$ cat config.mk
export PLATFORM = ihp-sg13g2
export DESIGN_NAME = denorm
export DESIGN_NICKNAME = d
export VERILOG_FILES = /design/src/rtl/denorm_pkg.sv /design/src/rtl/denorm.sv
export SDC_FILE = /design/constraint.sdc
export NUM_CORES = 1
export LEC_CHECK = 0
export BUFFER_PORTS_ARGS = -buffer_cell sg13g2_buf_2
export CAP_MARGIN = 5
export CORE_ASPECT_RATIO = 1.25
export CORE_UTILIZATION = 35
export DETAILED_ROUTE_END_ITERATION = 10
export HOLD_SLACK_MARGIN = 0.1
export PLACE_DENSITY = 0.58
export SYNTH_ARGS = -nofsm -noshare
export SYNTH_HDL_FRONTEND = slang
export SYNTH_SLANG_ARGS = --single-unit
$ cat constraint.sdc
create_clock -name clk -period 1.2 [get_ports clk]
set_input_delay 0.12 -clock clk [delete_from_list [all_inputs] [get_ports clk]]
set_output_delay 0.12 -clock clk [all_outputs]
set_load 0.05 [all_outputs]
$ cat src/rtl/denorm_pkg.sv
// Shared defaults and FSM state type for the denormalizer.
package denorm_pkg;

    localparam int DEF_WIDTH = 10;
    localparam int DEF_EXP_W = 5;

    typedef enum logic [1:0] {
        IDLE  = 2'd0,
        SHIFT = 2'd1,
        DONE  = 2'd2
    } state_t;

endpackage

$ cat src/rtl/denorm.sv
// Denormalizer: right-shifts a normalized mantissa one bit per cycle until the
// leading one sits at its original position, tracking lost bits and overflow.
module denorm
    import denorm_pkg::*;
#(
    parameter int WIDTH = DEF_WIDTH,
    parameter int EXP_W = DEF_EXP_W
) (
    input  logic             clk,
    input  logic             rst_n,
    input  logic             in_valid,
    output logic             in_ready,
    input  logic [WIDTH-1:0] mant,
    input  logic [EXP_W-1:0] square,
    output logic             out_valid,
    input  logic             out_ready,
    output logic [WIDTH-1:0] valout,
    output logic             inexact,
    output logic             ovf
);

    localparam logic [EXP_W:0] TOP = (EXP_W+1)'(WIDTH-1);

    state_t           state, state_nxt;
    logic [WIDTH-1:0] work;
    logic [EXP_W:0]   cnt;
    logic [EXP_W:0]   shamt;
    logic             accept, is_zero, is_ovf;

    assign accept  = in_valid && in_ready;
    assign is_zero = (mant == '0);
    assign is_ovf  = ({1'b0, square} > TOP);
    // Only meaningful when !is_ovf; wraps otherwise and is ignored.
    assign shamt   = TOP - {1'b0, square};

    always_ff @(posedge clk) begin
        if (!rst_n) state <= IDLE;
        else        state <= state_nxt;
    end

    always_comb begin
        state_nxt = state;
        in_ready  = 1'b0;
        out_valid = 1'b0;
        case (state)
            IDLE: begin
                in_ready = 1'b1;
                if (in_valid) begin
                    if (is_zero || is_ovf || shamt == '0) state_nxt = DONE;
                    else                                  state_nxt = SHIFT;
                end
            end
            SHIFT: begin
                // Counter reaches zero on this edge.
                if (cnt == (EXP_W+1)'(1)) state_nxt = DONE;
            end
            DONE: begin
                out_valid = 1'b1;
                if (out_ready) state_nxt = IDLE;
            end
            default: state_nxt = IDLE;
        endcase
    end

    always_ff @(posedge clk) begin
        if (!rst_n) begin
            work    <= '0;
            cnt     <= '0;
            valout  <= '0;
            inexact <= 1'b0;
            ovf     <= 1'b0;
        end else begin
            case (state)
                IDLE: begin
                    if (accept) begin
                        work    <= mant;
                        inexact <= 1'b0;
                        ovf     <= 1'b0;
                        if (is_zero) begin
                            valout <= '0;
                            cnt    <= '0;
                        end else if (is_ovf) begin
                            valout <= '1;
                            ovf    <= 1'b1;
                            cnt    <= '0;
                        end else begin
                            valout <= mant;
                            cnt    <= shamt;
                        end
                    end
                end
                SHIFT: begin
                    work    <= work >> 1;
                    inexact <= inexact | work[0];
                    cnt     <= cnt - (EXP_W+1)'(1);
                    if (cnt == (EXP_W+1)'(1)) valout <= work >> 1;
                end
                default: ;
            endcase
        end
    end

endmodule
$ cat ihp-sg13g2_excerpts/config.mk
# From ihp-sg13g2/config.mk (excerpt)
# A value set with ?= is a default, which the design's own settings replace.
export DONT_USE_CELLS += \
sg13g2_lgcp_1 \
sg13g2_sighold \
sg13g2_slgcp_1 \
sg13g2_dfrbp_2
export IO_PLACER_V ?= Metal2
export IO_PLACER_H ?= Metal3
export CORE_MARGIN ?= 17.5
export PLACE_DENSITY ?= 0.65
export MIN_ROUTING_LAYER    ?= Metal2
export MAX_ROUTING_LAYER    ?= Metal5
$ cat ihp-sg13g2_excerpts/tech.lef
# From ihp-sg13g2/lef/sg13g2_tech.lef (excerpt)
LAYER Metal1
  TYPE ROUTING ;
  DIRECTION HORIZONTAL ;
  PITCH 0.42 ;
  WIDTH 0.16 ;
END Metal1
LAYER Metal2
  TYPE ROUTING ;
  DIRECTION VERTICAL ;
  PITCH 0.48 ;
  WIDTH 0.20 ;
END Metal2
LAYER Metal3
  TYPE ROUTING ;
  DIRECTION HORIZONTAL ;
  PITCH 0.42 ;
  WIDTH 0.20 ;
END Metal3
LAYER Metal4
  TYPE ROUTING ;
  DIRECTION VERTICAL ;
  PITCH 0.48 ;
  WIDTH 0.20 ;
END Metal4
LAYER Metal5
  TYPE ROUTING ;
  DIRECTION HORIZONTAL ;
  PITCH 0.42 ;
  WIDTH 0.20 ;
END Metal5
# From ihp-sg13g2/lef/sg13g2_stdcell.lef (excerpt)
SITE CoreSite
  CLASS CORE ;
  SIZE 0.48 BY 3.78 ;
END CoreSite
$ cat ihp-sg13g2_excerpts/setRC.tcl
# From ihp-sg13g2/setRC.tcl (excerpt)
# Resistance in kohm and capacitance in pF, per um of wire. Final timing uses extracted values instead.
set_layer_rc -layer Metal2 -resistance 2.53519E-03 -capacitance 1.69121E-04
set_layer_rc -layer Metal3 -resistance 1.54329E-03 -capacitance 1.82832E-04
set_layer_rc -layer Metal4 -resistance 6.31424E-04 -capacitance 1.66454E-04
set_layer_rc -layer Metal5 -resistance 6.84051E-04 -capacitance 8.57431E-05
set_wire_rc -signal -resistance 2.07259E-03 -capacitance 1.73072E-04
set_wire_rc -clock -resistance 2.48603E-03 -capacitance 1.44812E-04
$ cat ihp-sg13g2_excerpts/cells.lib
/* Excerpt of the cell library that the flow read, with its values unchanged. It holds, for a
   selection of cell families, the type with the most total area after synthesis of the first run.
   It also covers part of the worst setup path after synthesis of the first run. Some of that path's
   arcs have their delay table, in full. Of an arc's conditions, only those that set its delay on
   the path are kept. The other tables are samples, cut to their first index points. Other cells,
   attributes and tables are omitted. */
/* ihp-sg13g2/lib/sg13g2_stdcell_typ_1p20V_25C.lib */
library (sg13g2_stdcell_typ_1p20V_25C) {
  delay_model : table_lookup;
  capacitive_load_unit (1,pf);
  leakage_power_unit : "1pW";
  time_unit : "1ns";
  voltage_unit : "1V";
  input_threshold_pct_fall : 50;
  input_threshold_pct_rise : 50;
  nom_temperature : 25;
  nom_voltage : 1.2;
  output_threshold_pct_fall : 50;
  output_threshold_pct_rise : 50;
  slew_lower_threshold_pct_fall : 20;
  slew_lower_threshold_pct_rise : 20;
  slew_upper_threshold_pct_fall : 80;
  slew_upper_threshold_pct_rise : 80;
  operating_conditions (sg13g2_stdcell_typ_1p20V_25C) {
    process : 1;
    temperature : 25;
    voltage : 1.2;
  }
  power_lut_template (POWER_7x7ds1) {
    variable_1 : input_transition_time;
    variable_2 : total_output_net_capacitance;
  }
  lu_table_template (TIMING_DELAY_7x7ds1) {
    variable_1 : input_net_transition;
    variable_2 : total_output_net_capacitance;
  }
  power_lut_template (passive_POWER_7x1ds1) {
    variable_1 : input_transition_time;
  }
  cell (sg13g2_a221oi_1) {
    area : 14.5152;
    cell_leakage_power : 157.856;
    pin (Y) {
      direction : "output";
      function : "!((A1*A2)+(B1*B2)+C1)";
      internal_power () {
        related_pin : "C1";
        rise_power (POWER_7x7ds1) {
          index_1 ("0.0186, 0.0966");
          index_2 ("0.001, 0.0234");
          values ( \
            "0.00379407, 0.00411218", \
            "0.0036482, 0.00386888" \
          );
        }
      }
    }
    pin (A1) {
      direction : "input";
      capacitance : 0.00296655;
    }
    pin (A2) {
      direction : "input";
      capacitance : 0.00300247;
    }
    pin (B1) {
      direction : "input";
      capacitance : 0.00292453;
    }
    pin (B2) {
      direction : "input";
      capacitance : 0.00302059;
    }
    pin (C1) {
      direction : "input";
      capacitance : 0.0028559;
    }
  }
  cell (sg13g2_a22oi_1) {
    area : 10.8486;
    pin (Y) {
      direction : "output";
      function : "!((A1*A2)+(B1*B2))";
      timing () {
        related_pin : "B1";
        timing_sense : negative_unate;
        timing_type : combinational;
        when : "(A1 * !A2)";
        cell_rise (TIMING_DELAY_7x7ds1) {
          index_1 ("0.0186, 0.0966, 0.174, 0.3294, 0.6408, 1.263, 2.5074");
          index_2 ("0.001, 0.0234, 0.039, 0.0648, 0.108, 0.18, 0.3");
          values ( \
            "0.0570122, 0.189285, 0.279486, 0.428416, 0.677611, 1.09264, 1.78424", \
            "0.0875936, 0.225227, 0.315707, 0.46484, 0.714441, 1.12967, 1.82213", \
            "0.108453, 0.259634, 0.350844, 0.499918, 0.749359, 1.16515, 1.85599", \
            "0.1374, 0.321113, 0.41991, 0.572738, 0.822456, 1.23777, 1.92887", \
            "0.176961, 0.416226, 0.535882, 0.70812, 0.969771, 1.38781, 2.07851", \
            "0.227735, 0.547114, 0.701041, 0.916426, 1.22169, 1.67299, 2.37297", \
            "0.292571, 0.718108, 0.926576, 1.20906, 1.60081, 2.14383, 2.92616" \
          );
        }
      }
    }
    pin (A1) {
      direction : "input";
      capacitance : 0.00310361;
    }
    pin (A2) {
      direction : "input";
      capacitance : 0.00309569;
    }
    pin (B1) {
      direction : "input";
      capacitance : 0.00303787;
    }
    pin (B2) {
      direction : "input";
      capacitance : 0.00301539;
    }
  }
  cell (sg13g2_buf_2) {
    area : 9.072;
    pin (X) {
      direction : "output";
      function : "A";
      timing () {
        related_pin : "A";
        timing_sense : positive_unate;
        timing_type : combinational;
        cell_fall (TIMING_DELAY_7x7ds1) {
          index_1 ("0.0186, 0.0966, 0.174, 0.3294, 0.6408, 1.263, 2.5074");
          index_2 ("0.001, 0.0468, 0.078, 0.1296, 0.216, 0.36, 0.6");
          values ( \
            "0.0610477, 0.122568, 0.157706, 0.215185, 0.311077, 0.470558, 0.736255", \
            "0.0973287, 0.160149, 0.195372, 0.252816, 0.348678, 0.508213, 0.773823", \
            "0.121182, 0.185907, 0.221283, 0.278717, 0.374545, 0.533945, 0.799671", \
            "0.154834, 0.224317, 0.259635, 0.317004, 0.4127, 0.572011, 0.837483", \
            "0.200369, 0.278554, 0.314848, 0.371552, 0.466412, 0.625818, 0.890958", \
            "0.25536, 0.348347, 0.386094, 0.442896, 0.537948, 0.696205, 0.961124", \
            "0.323575, 0.436744, 0.478766, 0.539276, 0.635419, 0.794093, 1.05872" \
          );
        }
      }
    }
    pin (A) {
      direction : "input";
      capacitance : 0.00261926;
    }
  }
  cell (sg13g2_dfrbpq_1) {
    area : 48.9888;
    cell_leakage_power : 510.516;
    pin (Q) {
      direction : "output";
      function : "IQ";
    }
    pin (CLK) {
      direction : "input";
      capacitance : 0.00276968;
      internal_power () {
        rise_power (passive_POWER_7x1ds1) {
          index_1 ("0.0186, 0.0966");
          values ( \
            "0.0110468, 0.0106605" \
          );
        }
      }
    }
    pin (D) {
      direction : "input";
      capacitance : 0.00141962;
    }
    pin (RESET_B) {
      direction : "input";
      capacitance : 0.00508666;
    }
    ff (IQ,IQN) {
      clear : "RESET_B'";
      clocked_on : "CLK";
      next_state : "D";
    }
  }
  cell (sg13g2_nor2_1) {
    area : 7.2576;
    cell_leakage_power : 82.9235;
    pin (Y) {
      direction : "output";
      function : "!(A+B)";
    }
    pin (A) {
      direction : "input";
      capacitance : 0.00304068;
    }
    pin (B) {
      direction : "input";
      capacitance : 0.00291906;
    }
  }
}
# The excerpt's cells in the synthesized netlist of the first run
[synth_cell_usage]
columns = ["cell", "n", "total_area_um2"]
rows = [
  ["dfrbpq_1", 30, 1469.7],
  ["a221oi_1", 15, 217.7],
  ["nor2_1", 25, 181.4],
  ["a22oi_1", 14, 151.9],
  ["buf_2", 3, 27.2],
  ["types not in the excerpt (24)", 133, 1215.6],
  ["total", 220, 3263.6],
]

# Worst setup path after synthesis of the first run, arc by arc
# No wires, ideal clock.
[synth_path_start]
path_type = "reg-to-reg"
launch_clock_arrival_ns = 0.0000
[synth_arcs]
columns = ["cell", "arc", "edge_in_out", "in_slew_ns", "load_pF", "cell_delay_ns"]
rows = [
  ["dfrbpq_1", "CLK to Q", "rise to fall", 0.0000, 0.0132, 0.1751],
  ["buf_2", "A to X", "fall to fall", 0.0494, 0.0284, 0.1125],
  ["nor2_1", "B to Y", "fall to rise", 0.0560, 0.0531, 0.3561],
  ["nand2_1", "B to Y", "rise to fall", 0.4458, 0.0029, 0.1164],
  ["a22oi_1", "B1 to Y", "fall to rise", 0.0798, 0.0030, 0.0931],
  ["nor2_1", "B to Y", "rise to fall", 0.0822, 0.0014, 0.0406],
]
[synth_path_end]
t_arrival_ns = 0.8938
required_time_ns = 1.0764
path_slack_ns = 0.1825

==> qor.yml, run 1 <==
floorplan:
  io_pins: 33
  die_y_um: 143
  die_area_mm2: 0.0174
  row_count: 28
  die_w_um: 121
  coreArea_mm2: 0.00909
  initial_core_util_pct: 35.9
  tapCellCount: 0
synth:
  synth_top_area_cell: "dfrbpq_1"
  synth_xor_area_share_pct: 1.33
  syn_area_mm2: 0.00326
  synth_top_area_share_pct: 45.0
  syn_avg_cell_area_um2: 14.8
  synthSimpleGateAreaFrac_pct: 21.5
  synth_mux_area_share_pct: 1.11
  synth_area_leaders: "dfrbpq_1 45%, a221oi_1 6.7%, a21oi_1 6.1%"
  ys_seq_area_share_pct: 45.0
  synth-main-ff-cell: "dfrbpq_1"
  syn-instance-count: 220
  synth_comb_area_leader: "compound AO/OA/AOI/OAI gates"
  synth_compound_gate_area_share_pct: 23.9
  synth.most_common_cell: "dfrbpq_1"
  yosysWarnings: 1
  synthDistinctLibCells: 29
  ys_top_cells_by_count: "30 x dfrbpq_1, 25 x nor2_1, 22 x a21oi_1"
  synth_seq_cells: 30
grt:
  grt_pass1_wl_mm: 11.3
  antenna_found_initial: 0
  grt.total_usage_pct: 5.86
  grt_pass1_vias: 1889
  grt_start_max_net_pins: 9
  gr-total-overflow: 0
layout:
  final_nets: 331
  final_area_mm2: 0.00406
  area_growth_syn_to_layout_pct: 24.5
  drive_above_1_share_pct: 16.7
  final_cell_count_no_fill: 312
  n_antenna_cell: 0
sta:
  drv_fanout: 0
  fin_crit_ps: 1120
  setup_tns_ps: 0
  finalHoldViolCount: 0
  drv_slew: 0
  fmax_ghz: 0.890
  tightestPinTransition_ps: 211
  setup_viol_count_final: 0
  rsz0062_at_grt: "false"
  fin_skew_ps: 3.81
  finalCritPeriodShare_pct: 93.6
  slew-limit-headroom_pct: 91.6
run:
  maxCapViolations: 0
setup_path:
  worstSetupPathType: "register to register"
  endpoint_kind: "register"
  crit_arrival_ps: 1210
  cp-start-kind: "register"
  path_max_fanout: 8
  worstPathRequired_ps: 1280
placed_design:
  io_buffers: 32
  place_inst: 296
  place.detailed.hpwl_mm: 5.58
  place_area_mm2: 0.00386
  place_congestion: 0.480
clock_tree:
  tritoncts: "built"
  cts_made_buffers: 9
  htreeDepth: 3
  cts-root-buf: "buf_4"
  cts_sinks: 30
  clk_path_buf_depth: 2
  clkSlewWorstSetupHoldPaths_ps: 40
  clk-insertion-delay-late_ps: 220
drt:
  wirelength_mm: 6.97
  drt-initial-drc-count: 91
  drc: 0
  postRouteAntennaNets: 0
  vias_per_cell: 5.66
  avgRoutedWirePerCell_um: 22.3
  drt-pass1-iter-count: 4
  vias: 1765
power:
  power.total_mw: 2.52
  peakVddDrop_mv: 6.06
  power.leakage_nw: 323
  power_density_mw_per_mm2: 620
min_path:
  hp-class: "input port to register"
run_status:
  status: "complete, no violations"
## layout make-up
class | count | area (µm²)
Clock buffer | 9 | 131
Clock inverter | 2 | 10.9
Fill cell | 599 | 5030
Inverter | 15 | 83.5
Multi-Input combinational cell | 157 | 1560
Sequential cell | 30 | 1470
Tie cell | 30 | 218
Timing Repair Buffer | 69 | 590
## power by group
part | switching [mW] | total (mW) | internal, mW
Clock | 0.244 | 0.522 | 0.279
Sequential | 0.0504 | 1.52 | 1.47
Combinational | 0.301 | 0.474 | 0.173
Total | 0.595 | 2.52 | 1.92
## worst max-delay path, stage by stage (launching register included)
cell,delay [ps]
dfrbpq_1,220
nor3_2,150
nand4_1,130
buf_2,120
buf_1,80
a21oi_2,70
buf_2,140
a221oi_1,90
## routing by layer
metal | global-route usage (%) | vias to the layer above | wire length, µm
Metal1 | - | 980 | -
Metal2 | 14.9 | 767 | 3750
Metal3 | 9.11 | 18 | 3100
Metal4 | 0.108 | 0 | 121
Metal5 | 0 | - | 0
## registers in the layout, summed over array words and instances (netlist names)
signal / count
state: 2
work: 10
inexact: 1
ovf: 1
valout: 10
cnt: 6
## cell families after synthesis
group / Yosys count
and+or+nand+nor: 79
AOI/OAI and AO/OA: 73
buffers and inverters: 32
DFF: 30
xor gates and xnor gates: 3
muxes: 2
other: 1
## timing repair
item,in CTS,in global routing
endpoints found under the setup margin,0,9
gates resized for setup,0,1
setup buffers,0,3
hold buffers,2,0
endpoints found under the hold margin,4,0
## layout by cell type (no fill, tap or decap), types with 2 or more instances in the layout
master,synthesis,routed
a21o_1,2,2
a21oi_1,22,22
a221oi_1,15,15
a22oi_1,14,14
and2_1,6,6
buf_1,12,28
buf_2,3,39
buf_4,2,9
dfrbpq_1,30,30
dlygate4sd3_1,0,2
inv_1,15,16
mux2_1,2,2
nand2_1,11,11
nand2b_1,4,4
nand3_1,7,7
nand3b_1,3,3
nand4_1,4,4
nor2_1,25,25
nor3_1,8,8
nor4_1,6,6
o21ai_1,19,19
tiehi,1,30
xnor2_1,2,2
## worst paths after layout
| kind | start | endpoint | slack [ps] | cells after the start |
|---|---|---|---|---|
| worst max-delay path | cnt[2]$_SDFFE_PN0P_ | valout[1]$_SDFFE_PN0P_ | 80 | 7 |
| worst min-delay path | mant[9] | work[9]$_SDFFE_PN0P_ | 120 | 3 |
| worst max register to register | cnt[2]$_SDFFE_PN0P_ | valout[1]$_SDFFE_PN0P_ | 80 | 7 |
| worst min register to register | valout[9]$_SDFFE_PN0P_ | valout[9]$_SDFFE_PN0P_ | 300 | 2 |
## per-stage QoR
stage	hold WS (ps)	util (%)	setup slack, ps
2_1_floorplan	234	-	182
3_3_place_gp	286	42.5	53.2
3_5_place_dp	287	42.5	10.0
4_1_cts	108	44.4	0.419
5_1_grt	106	44.7	0.0484
6_report	117	44.7	76.6
Power figures use the tool's default switching activity.
==> run 2: changes to the inputs <==
--- a/config.mk
+++ b/config.mk
@@ -5,13 +5,13 @@
 export SDC_FILE = /design/constraint.sdc
 export NUM_CORES = 1
 export LEC_CHECK = 0
-export BUFFER_PORTS_ARGS = -buffer_cell sg13g2_buf_2
 export CAP_MARGIN = 5
 export CORE_ASPECT_RATIO = 1.25
 export CORE_UTILIZATION = 35
 export DETAILED_ROUTE_END_ITERATION = 10
+export DONT_BUFFER_PORTS = 1
 export HOLD_SLACK_MARGIN = 0.1
-export PLACE_DENSITY = 0.58
+export PLACE_DENSITY = 0.54
 export SYNTH_ARGS = -nofsm -noshare
 export SYNTH_HDL_FRONTEND = slang
 export SYNTH_SLANG_ARGS = --single-unit
==> qor.yml, run 2 (same netlist as run 1, synthesis figures left out) <==
placed_design:
  io_buffers: 0
  place_congestion: 0.472
  place_inst: 262
  place.detailed.hpwl_mm: 5.36
drt:
  wl_metal4_um: 240
  vias_per_cell: 6.06
  postRouteAntennaNets: 0
  drt-metal2-wl_mm: 4.00
  drt-initial-drc-count: 158
  dr.max_layer_used: "Metal5"
  avgRoutedWirePerCell_um: 25.1
  drt-pass1-iter-count: 4
  wl_metal3_mm: 3.14
  wirelength_mm: 7.39
  vias: 1781
  drc: 0
floorplan:
  die_area_mm2: 0.0174
  initial_core_util_pct: 35.9
  tapCellCount: 0
  die_y_um: 143
  coreArea_mm2: 0.00909
  die_w_um: 121
  io_pins: 33
  row_count: 28
layout:
  multi_input_comb_area_mm2: 0.00156
  final_nets: 313
  fillers: 588
  final_cell_count_no_fill: 294
  mostFrequentLayoutCells: "30 x tiehi, 29 x dfrbpq_1, 25 x nor2_1, 25 x buf_1, 22 x a21oi_1"
  final_common_cell: "tiehi"
  n_antenna_cell: 0
  area_growth_syn_to_layout_pct: 24.3
  regArea_mm2: 0.00147
  drive_above_1_share_pct: 7.14
  top_regs: "valout (10), work (10), cnt (6)"
setup_path:
  rrSetupSlack_ps: 120
  crit_path_start: "cnt[1]$_SDFFE_PN0P_"
  worstSetupPathType: "register to register"
  worstPathRequired_ps: 1270
  path_max_fanout: 8
  r2r-start: "cnt[1]$_SDFFE_PN0P_"
  crit_path_end: "valout[3]$_SDFFE_PN0P_"
  cp-start-kind: "register"
  r2r_end: "valout[3]$_SDFFE_PN0P_"
  reg2reg_depth: 5
  crit_arrival_ps: 1150
  endpoint_kind: "register"
grt:
  grt_pass1_vias: 1813
  antenna_found_initial: 0
  grt.total_usage_pct: 6.12
  gr-total-overflow: 0
  grt_start_max_net_pins: 19
  grt_pass1_wl_mm: 11.6
sta:
  finalHoldViolCount: 0
  fin_crit_ps: 1080
  setup_tns_ps: 0
  rsz0062_at_grt: "false"
  drv_fanout: 0
  fmax_ghz: 0.924
  fin_skew_ps: 3.36
  drv_slew: 0
  tightestPinTransition_ps: 277
  slew-limit-headroom_pct: 89.0
  finalCritPeriodShare_pct: 90.2
  setup_viol_count_final: 0
power:
  peakVddDrop_mv: 7.73
  comb_power_share_pct: 14.9
  switching_share_pct: 22.6
  p_int_mw: 1.92
  p_seq_share_pct: 64.8
  power_density_mw_per_mm2: 611
  power.leakage_nw: 327
  clockPowerShare_pct: 20.3
  power.switching_uw: 559
  power.total_mw: 2.48
min_path:
  hold_start: "square[4]"
  hold_depth: 3
  hp-class: "input port to register"
clock_tree:
  cts-root-buf: "buf_4"
  clk_path_buf_depth: 2
  clkSlewWorstSetupHoldPaths_ps: 40
  tritoncts: "built"
  clk-insertion-delay-late_ps: 220
  htreeDepth: 3
  cts_sinks: 30
  cts_made_buffers: 9
run_status:
  status: "complete, no violations"
run:
  maxCapViolations: 0
==> run 2: cell types whose count changed in the layout (fill, tap and decap cells not counted), sizes merged <==
cell / before / now
dlygate4sd3: 2 / 18
buf: 76 / 42
==> run 2: power by group through the flow <==
stage / combinational, mW / sequential, mW / clock, mW
final: 0.369 / 1.60 / 0.504
after global routing: 0.414 / 1.62 / 0.565
after CTS: 0.364 / 1.61 / 0.526
after detailed placement: 0.316 / 1.62 / 0
after global placement: 0.316 / 1.62 / 0
after floorplan: 0.257 / 1.59 / 0
==> run 2: area by class of cell <==
class / instances / area share, %
clock buffers: 9 / 3.22
clock inverters: 2 / 0.268
inverters: 15 / 2.01
multi-input cells: 157 / 38.5
flip-flops and latches: 30 / 36.3
tie cells: 30 / 5.37
repair buffers: 51 / 14.4
==> run 2: worst min path at each step <==
stage                             endpoint  slack [ps]
finish                 cnt[0]$_SDFFE_PN0P_         110
global route         state[0]$_SDFFE_PN0P_         110
CTS                    cnt[0]$_SDFFE_PN0P_         100
detailed placement  valout[3]$_SDFFE_PN0P_         230
global placement    valout[4]$_SDFFE_PN0P_         230
floorplan             work[9]$_SDFFE_PN0P_         230
==> run 2: critical path: stages, from the launching register on <==
cell and delay (ps):
dfrbpq_1 210, nor3_2 140, nand4_1 120, buf_4 120
and2_1 160, a221oi_1 190
==> run 2: per-stage QoR <==
| stage | worst slack (ps) | hold slack [ps] | util, % | instance area [µm²] |
|---|---|---|---|---|
| 3_3_place_gp | 67.7 | 230 | 39.4 | 3590 |
| 2_1_floorplan | 182 | 234 | - | 3470 |
| 5_1_grt | 22.9 | 106 | 44.6 | 4060 |
| 6_report | 118 | 113 | 44.6 | 4060 |
| 3_5_place_dp | 42.3 | 233 | 39.4 | 3590 |
| 4_1_cts | 2.91 | 103 | 44.3 | 4020 |
==> run 2: timing repair <==
| action | CTS | global route |
|---|---|---|
| endpoints found under the setup margin | 1 | 9 |
| endpoints found under the hold margin | 27 | 0 |
| pin swaps | 0 | 1 |
| setup buffers | 0 | 1 |
| hold buffers | 18 | 0 |
| gates resized for setup | 1 | 2 |
==> run 2: layer usage <==
layer / GRT usage (%) / vias up
Metal1: - / 941
Metal2: 16.1 / 797
Metal3: 9.15 / 40
Metal4: 0 / 3
Metal5: 0 / -
==> run 3: changes to the inputs <==
--- a/config.mk
+++ b/config.mk
@@ -11,7 +11,8 @@
 export DETAILED_ROUTE_END_ITERATION = 10
 export DONT_BUFFER_PORTS = 1
 export HOLD_SLACK_MARGIN = 0.1
-export PLACE_DENSITY = 0.54
+export PLACE_DENSITY_LB_ADDON = 0.3
+export RECOVER_POWER = 50
 export SYNTH_ARGS = -nofsm -noshare
 export SYNTH_HDL_FRONTEND = slang
 export SYNTH_SLANG_ARGS = --single-unit
==> qor.yml, run 3 (same netlist as run 1, synthesis figures left out) <==
drt:
  vias_per_cell: 6.22
  avgRoutedWirePerCell_um: 24.7
  drc: 0
  wirelength_mm: 7.28
  vias: 1829
  postRouteAntennaNets: 0
  drt-initial-drc-count: 134
  drt-pass1-iter-count: 4
layout:
  final_area_mm2: 0.00407
  top_regs: "valout (10), work (10), cnt (6)"
  mostFrequentLayoutCells: "30 x dfrbpq_1, 30 x tiehi, 25 x nor2_1"
  final_cell_count_no_fill: 294
  n_antenna_cell: 0
  final_nets: 313
  utilization_pct: 44.8
  area_growth_syn_to_layout_pct: 24.7
  fillers: 569
  drive_above_1_share_pct: 6.80
power:
  p_seq_share_pct: 64.0
  p_int_mw: 1.92
  power_density_mw_per_mm2: 614
  peakVddDrop_mv: 3.43
  power.total_mw: 2.50
  clockPowerShare_pct: 20.9
  power.leakage_nw: 331
  switching_share_pct: 23.2
  power.switching_uw: 580
  comb_power_share_pct: 15.1
grt:
  gr-total-overflow: 0
  grt_pass1_vias: 1770
  grt.total_usage_pct: 6.13
  antenna_found_initial: 0
  grt_start_max_net_pins: 19
  grt_pass1_wl_mm: 11.4
placed_design:
  place.detailed.hpwl_mm: 5.44
  place_area_mm2: 0.00360
  io_buffers: 0
  place_inst: 262
  dp_slack_ps: 98.9
  place_congestion: 0.474
min_path:
  hp-class: "input port to register"
clock_tree:
  clk-insertion-delay-late_ps: 230
  htreeDepth: 3
  cts_sinks: 30
  tritoncts: "built"
  clkSlewWorstSetupHoldPaths_ps: 40
  clk_path_buf_depth: 2
  cts-root-buf: "buf_4"
  cts_made_buffers: 9
setup_path:
  worstSetupPathType: "input port to register"
  worstPathRequired_ps: 1300
  cp-start-kind: "input port"
  crit_arrival_ps: 1190
  endpoint_kind: "register"
  path_max_fanout: 4
sta:
  rsz0062_at_grt: "false"
  setup_viol_count_final: 0
  whs_ps: 113
  finalCritPeriodShare_pct: 91.2
  drv_slew: 0
  fin_crit_ps: 1090
  tightestPinTransition_ps: 338
  drv_fanout: 0
  fin_skew_ps: 8.69
  postLayoutSetupSlackWorst_ps: 106
  finalHoldViolCount: 0
  setup_tns_ps: 0
  fmax_ghz: 0.914
  slew-limit-headroom_pct: 86.5
floorplan:
  initial_core_util_pct: 35.9
  die_area_mm2: 0.0174
  die_y_um: 143
  die_w_um: 121
  tapCellCount: 0
  row_count: 28
  io_pins: 33
  coreArea_mm2: 0.00909
run_status:
  status: "complete, no violations"
run:
  maxCapViolations: 0
-- run 3: changes by cell type in the layout (fill, tap and decap cells not counted) --
cell	change
buf_1	-1
buf_2	-1
buf_4	+1
dfrbpq_1	+1
dfrbpq_2	-1
dlygate4sd3_1	+1
-- run 3: layout make-up --
class                      instances  area (µm²)  share of cell area, %
multi-input combinational        157        1560                   38.4
timing repair buffer              51         597                   14.7
inverter                          15        81.6                   2.01
clock inverter                     2        10.9                  0.267
sequential                        30        1470                   36.1
tie                               30         218                   5.35
clock buffer                       9         131                   3.21
-- run 3: layer usage --
| metal | vias to the layer above | GRT usage (%) | wire length, µm |
|---|---|---|---|
| Metal5 | - | 0 | 0 |
| Metal4 | 0 | 0.136 | 232 |
| Metal3 | 46 | 9.43 | 3190 |
| Metal2 | 838 | 15.7 | 3850 |
| Metal1 | 945 | - | - |
-- run 3: worst paths after layout --
kind | depth (start not counted) | slack, ps | from | end
min | 3 | 110 | mant[8] | work[8]$_SDFFE_PN0P_
max | 5 | 110 | square[3] | cnt[3]$_SDFFE_PN0P_
max reg2reg | 6 | 110 | cnt[1]$_SDFFE_PN0P_ | valout[2]$_SDFFE_PN0P_
min reg2reg | 2 | 310 | work[9]$_SDFFE_PN0P_ | work[9]$_SDFFE_PN0P_
-- run 3: critical path: stages --
cell	delay, ps
dlygate4sd3_1	390
nor4_1	120
dlygate4sd3_1	400
nand3_1	90
a21oi_1	80
-- run 3: what timing repair did --
action / in CTS / in global routing
endpoints found under the setup margin: 0 / 4
gates resized for setup: 0 / 1
hold buffers: 18 / 1
hold endpoints to repair: 27 / 1
setup buffers: 0 / 0
-- run 3: power by group through the flow --
stage | combinational (mW) | sequential, mW | clock, mW
finish | 0.377 | 1.60 | 0.524
CTS | 0.369 | 1.60 | 0.536
detailed placement | 0.324 | 1.62 | 0
global route | 0.419 | 1.61 | 0.585
global placement | 0.321 | 1.62 | 0
floorplan | 0.257 | 1.59 | 0
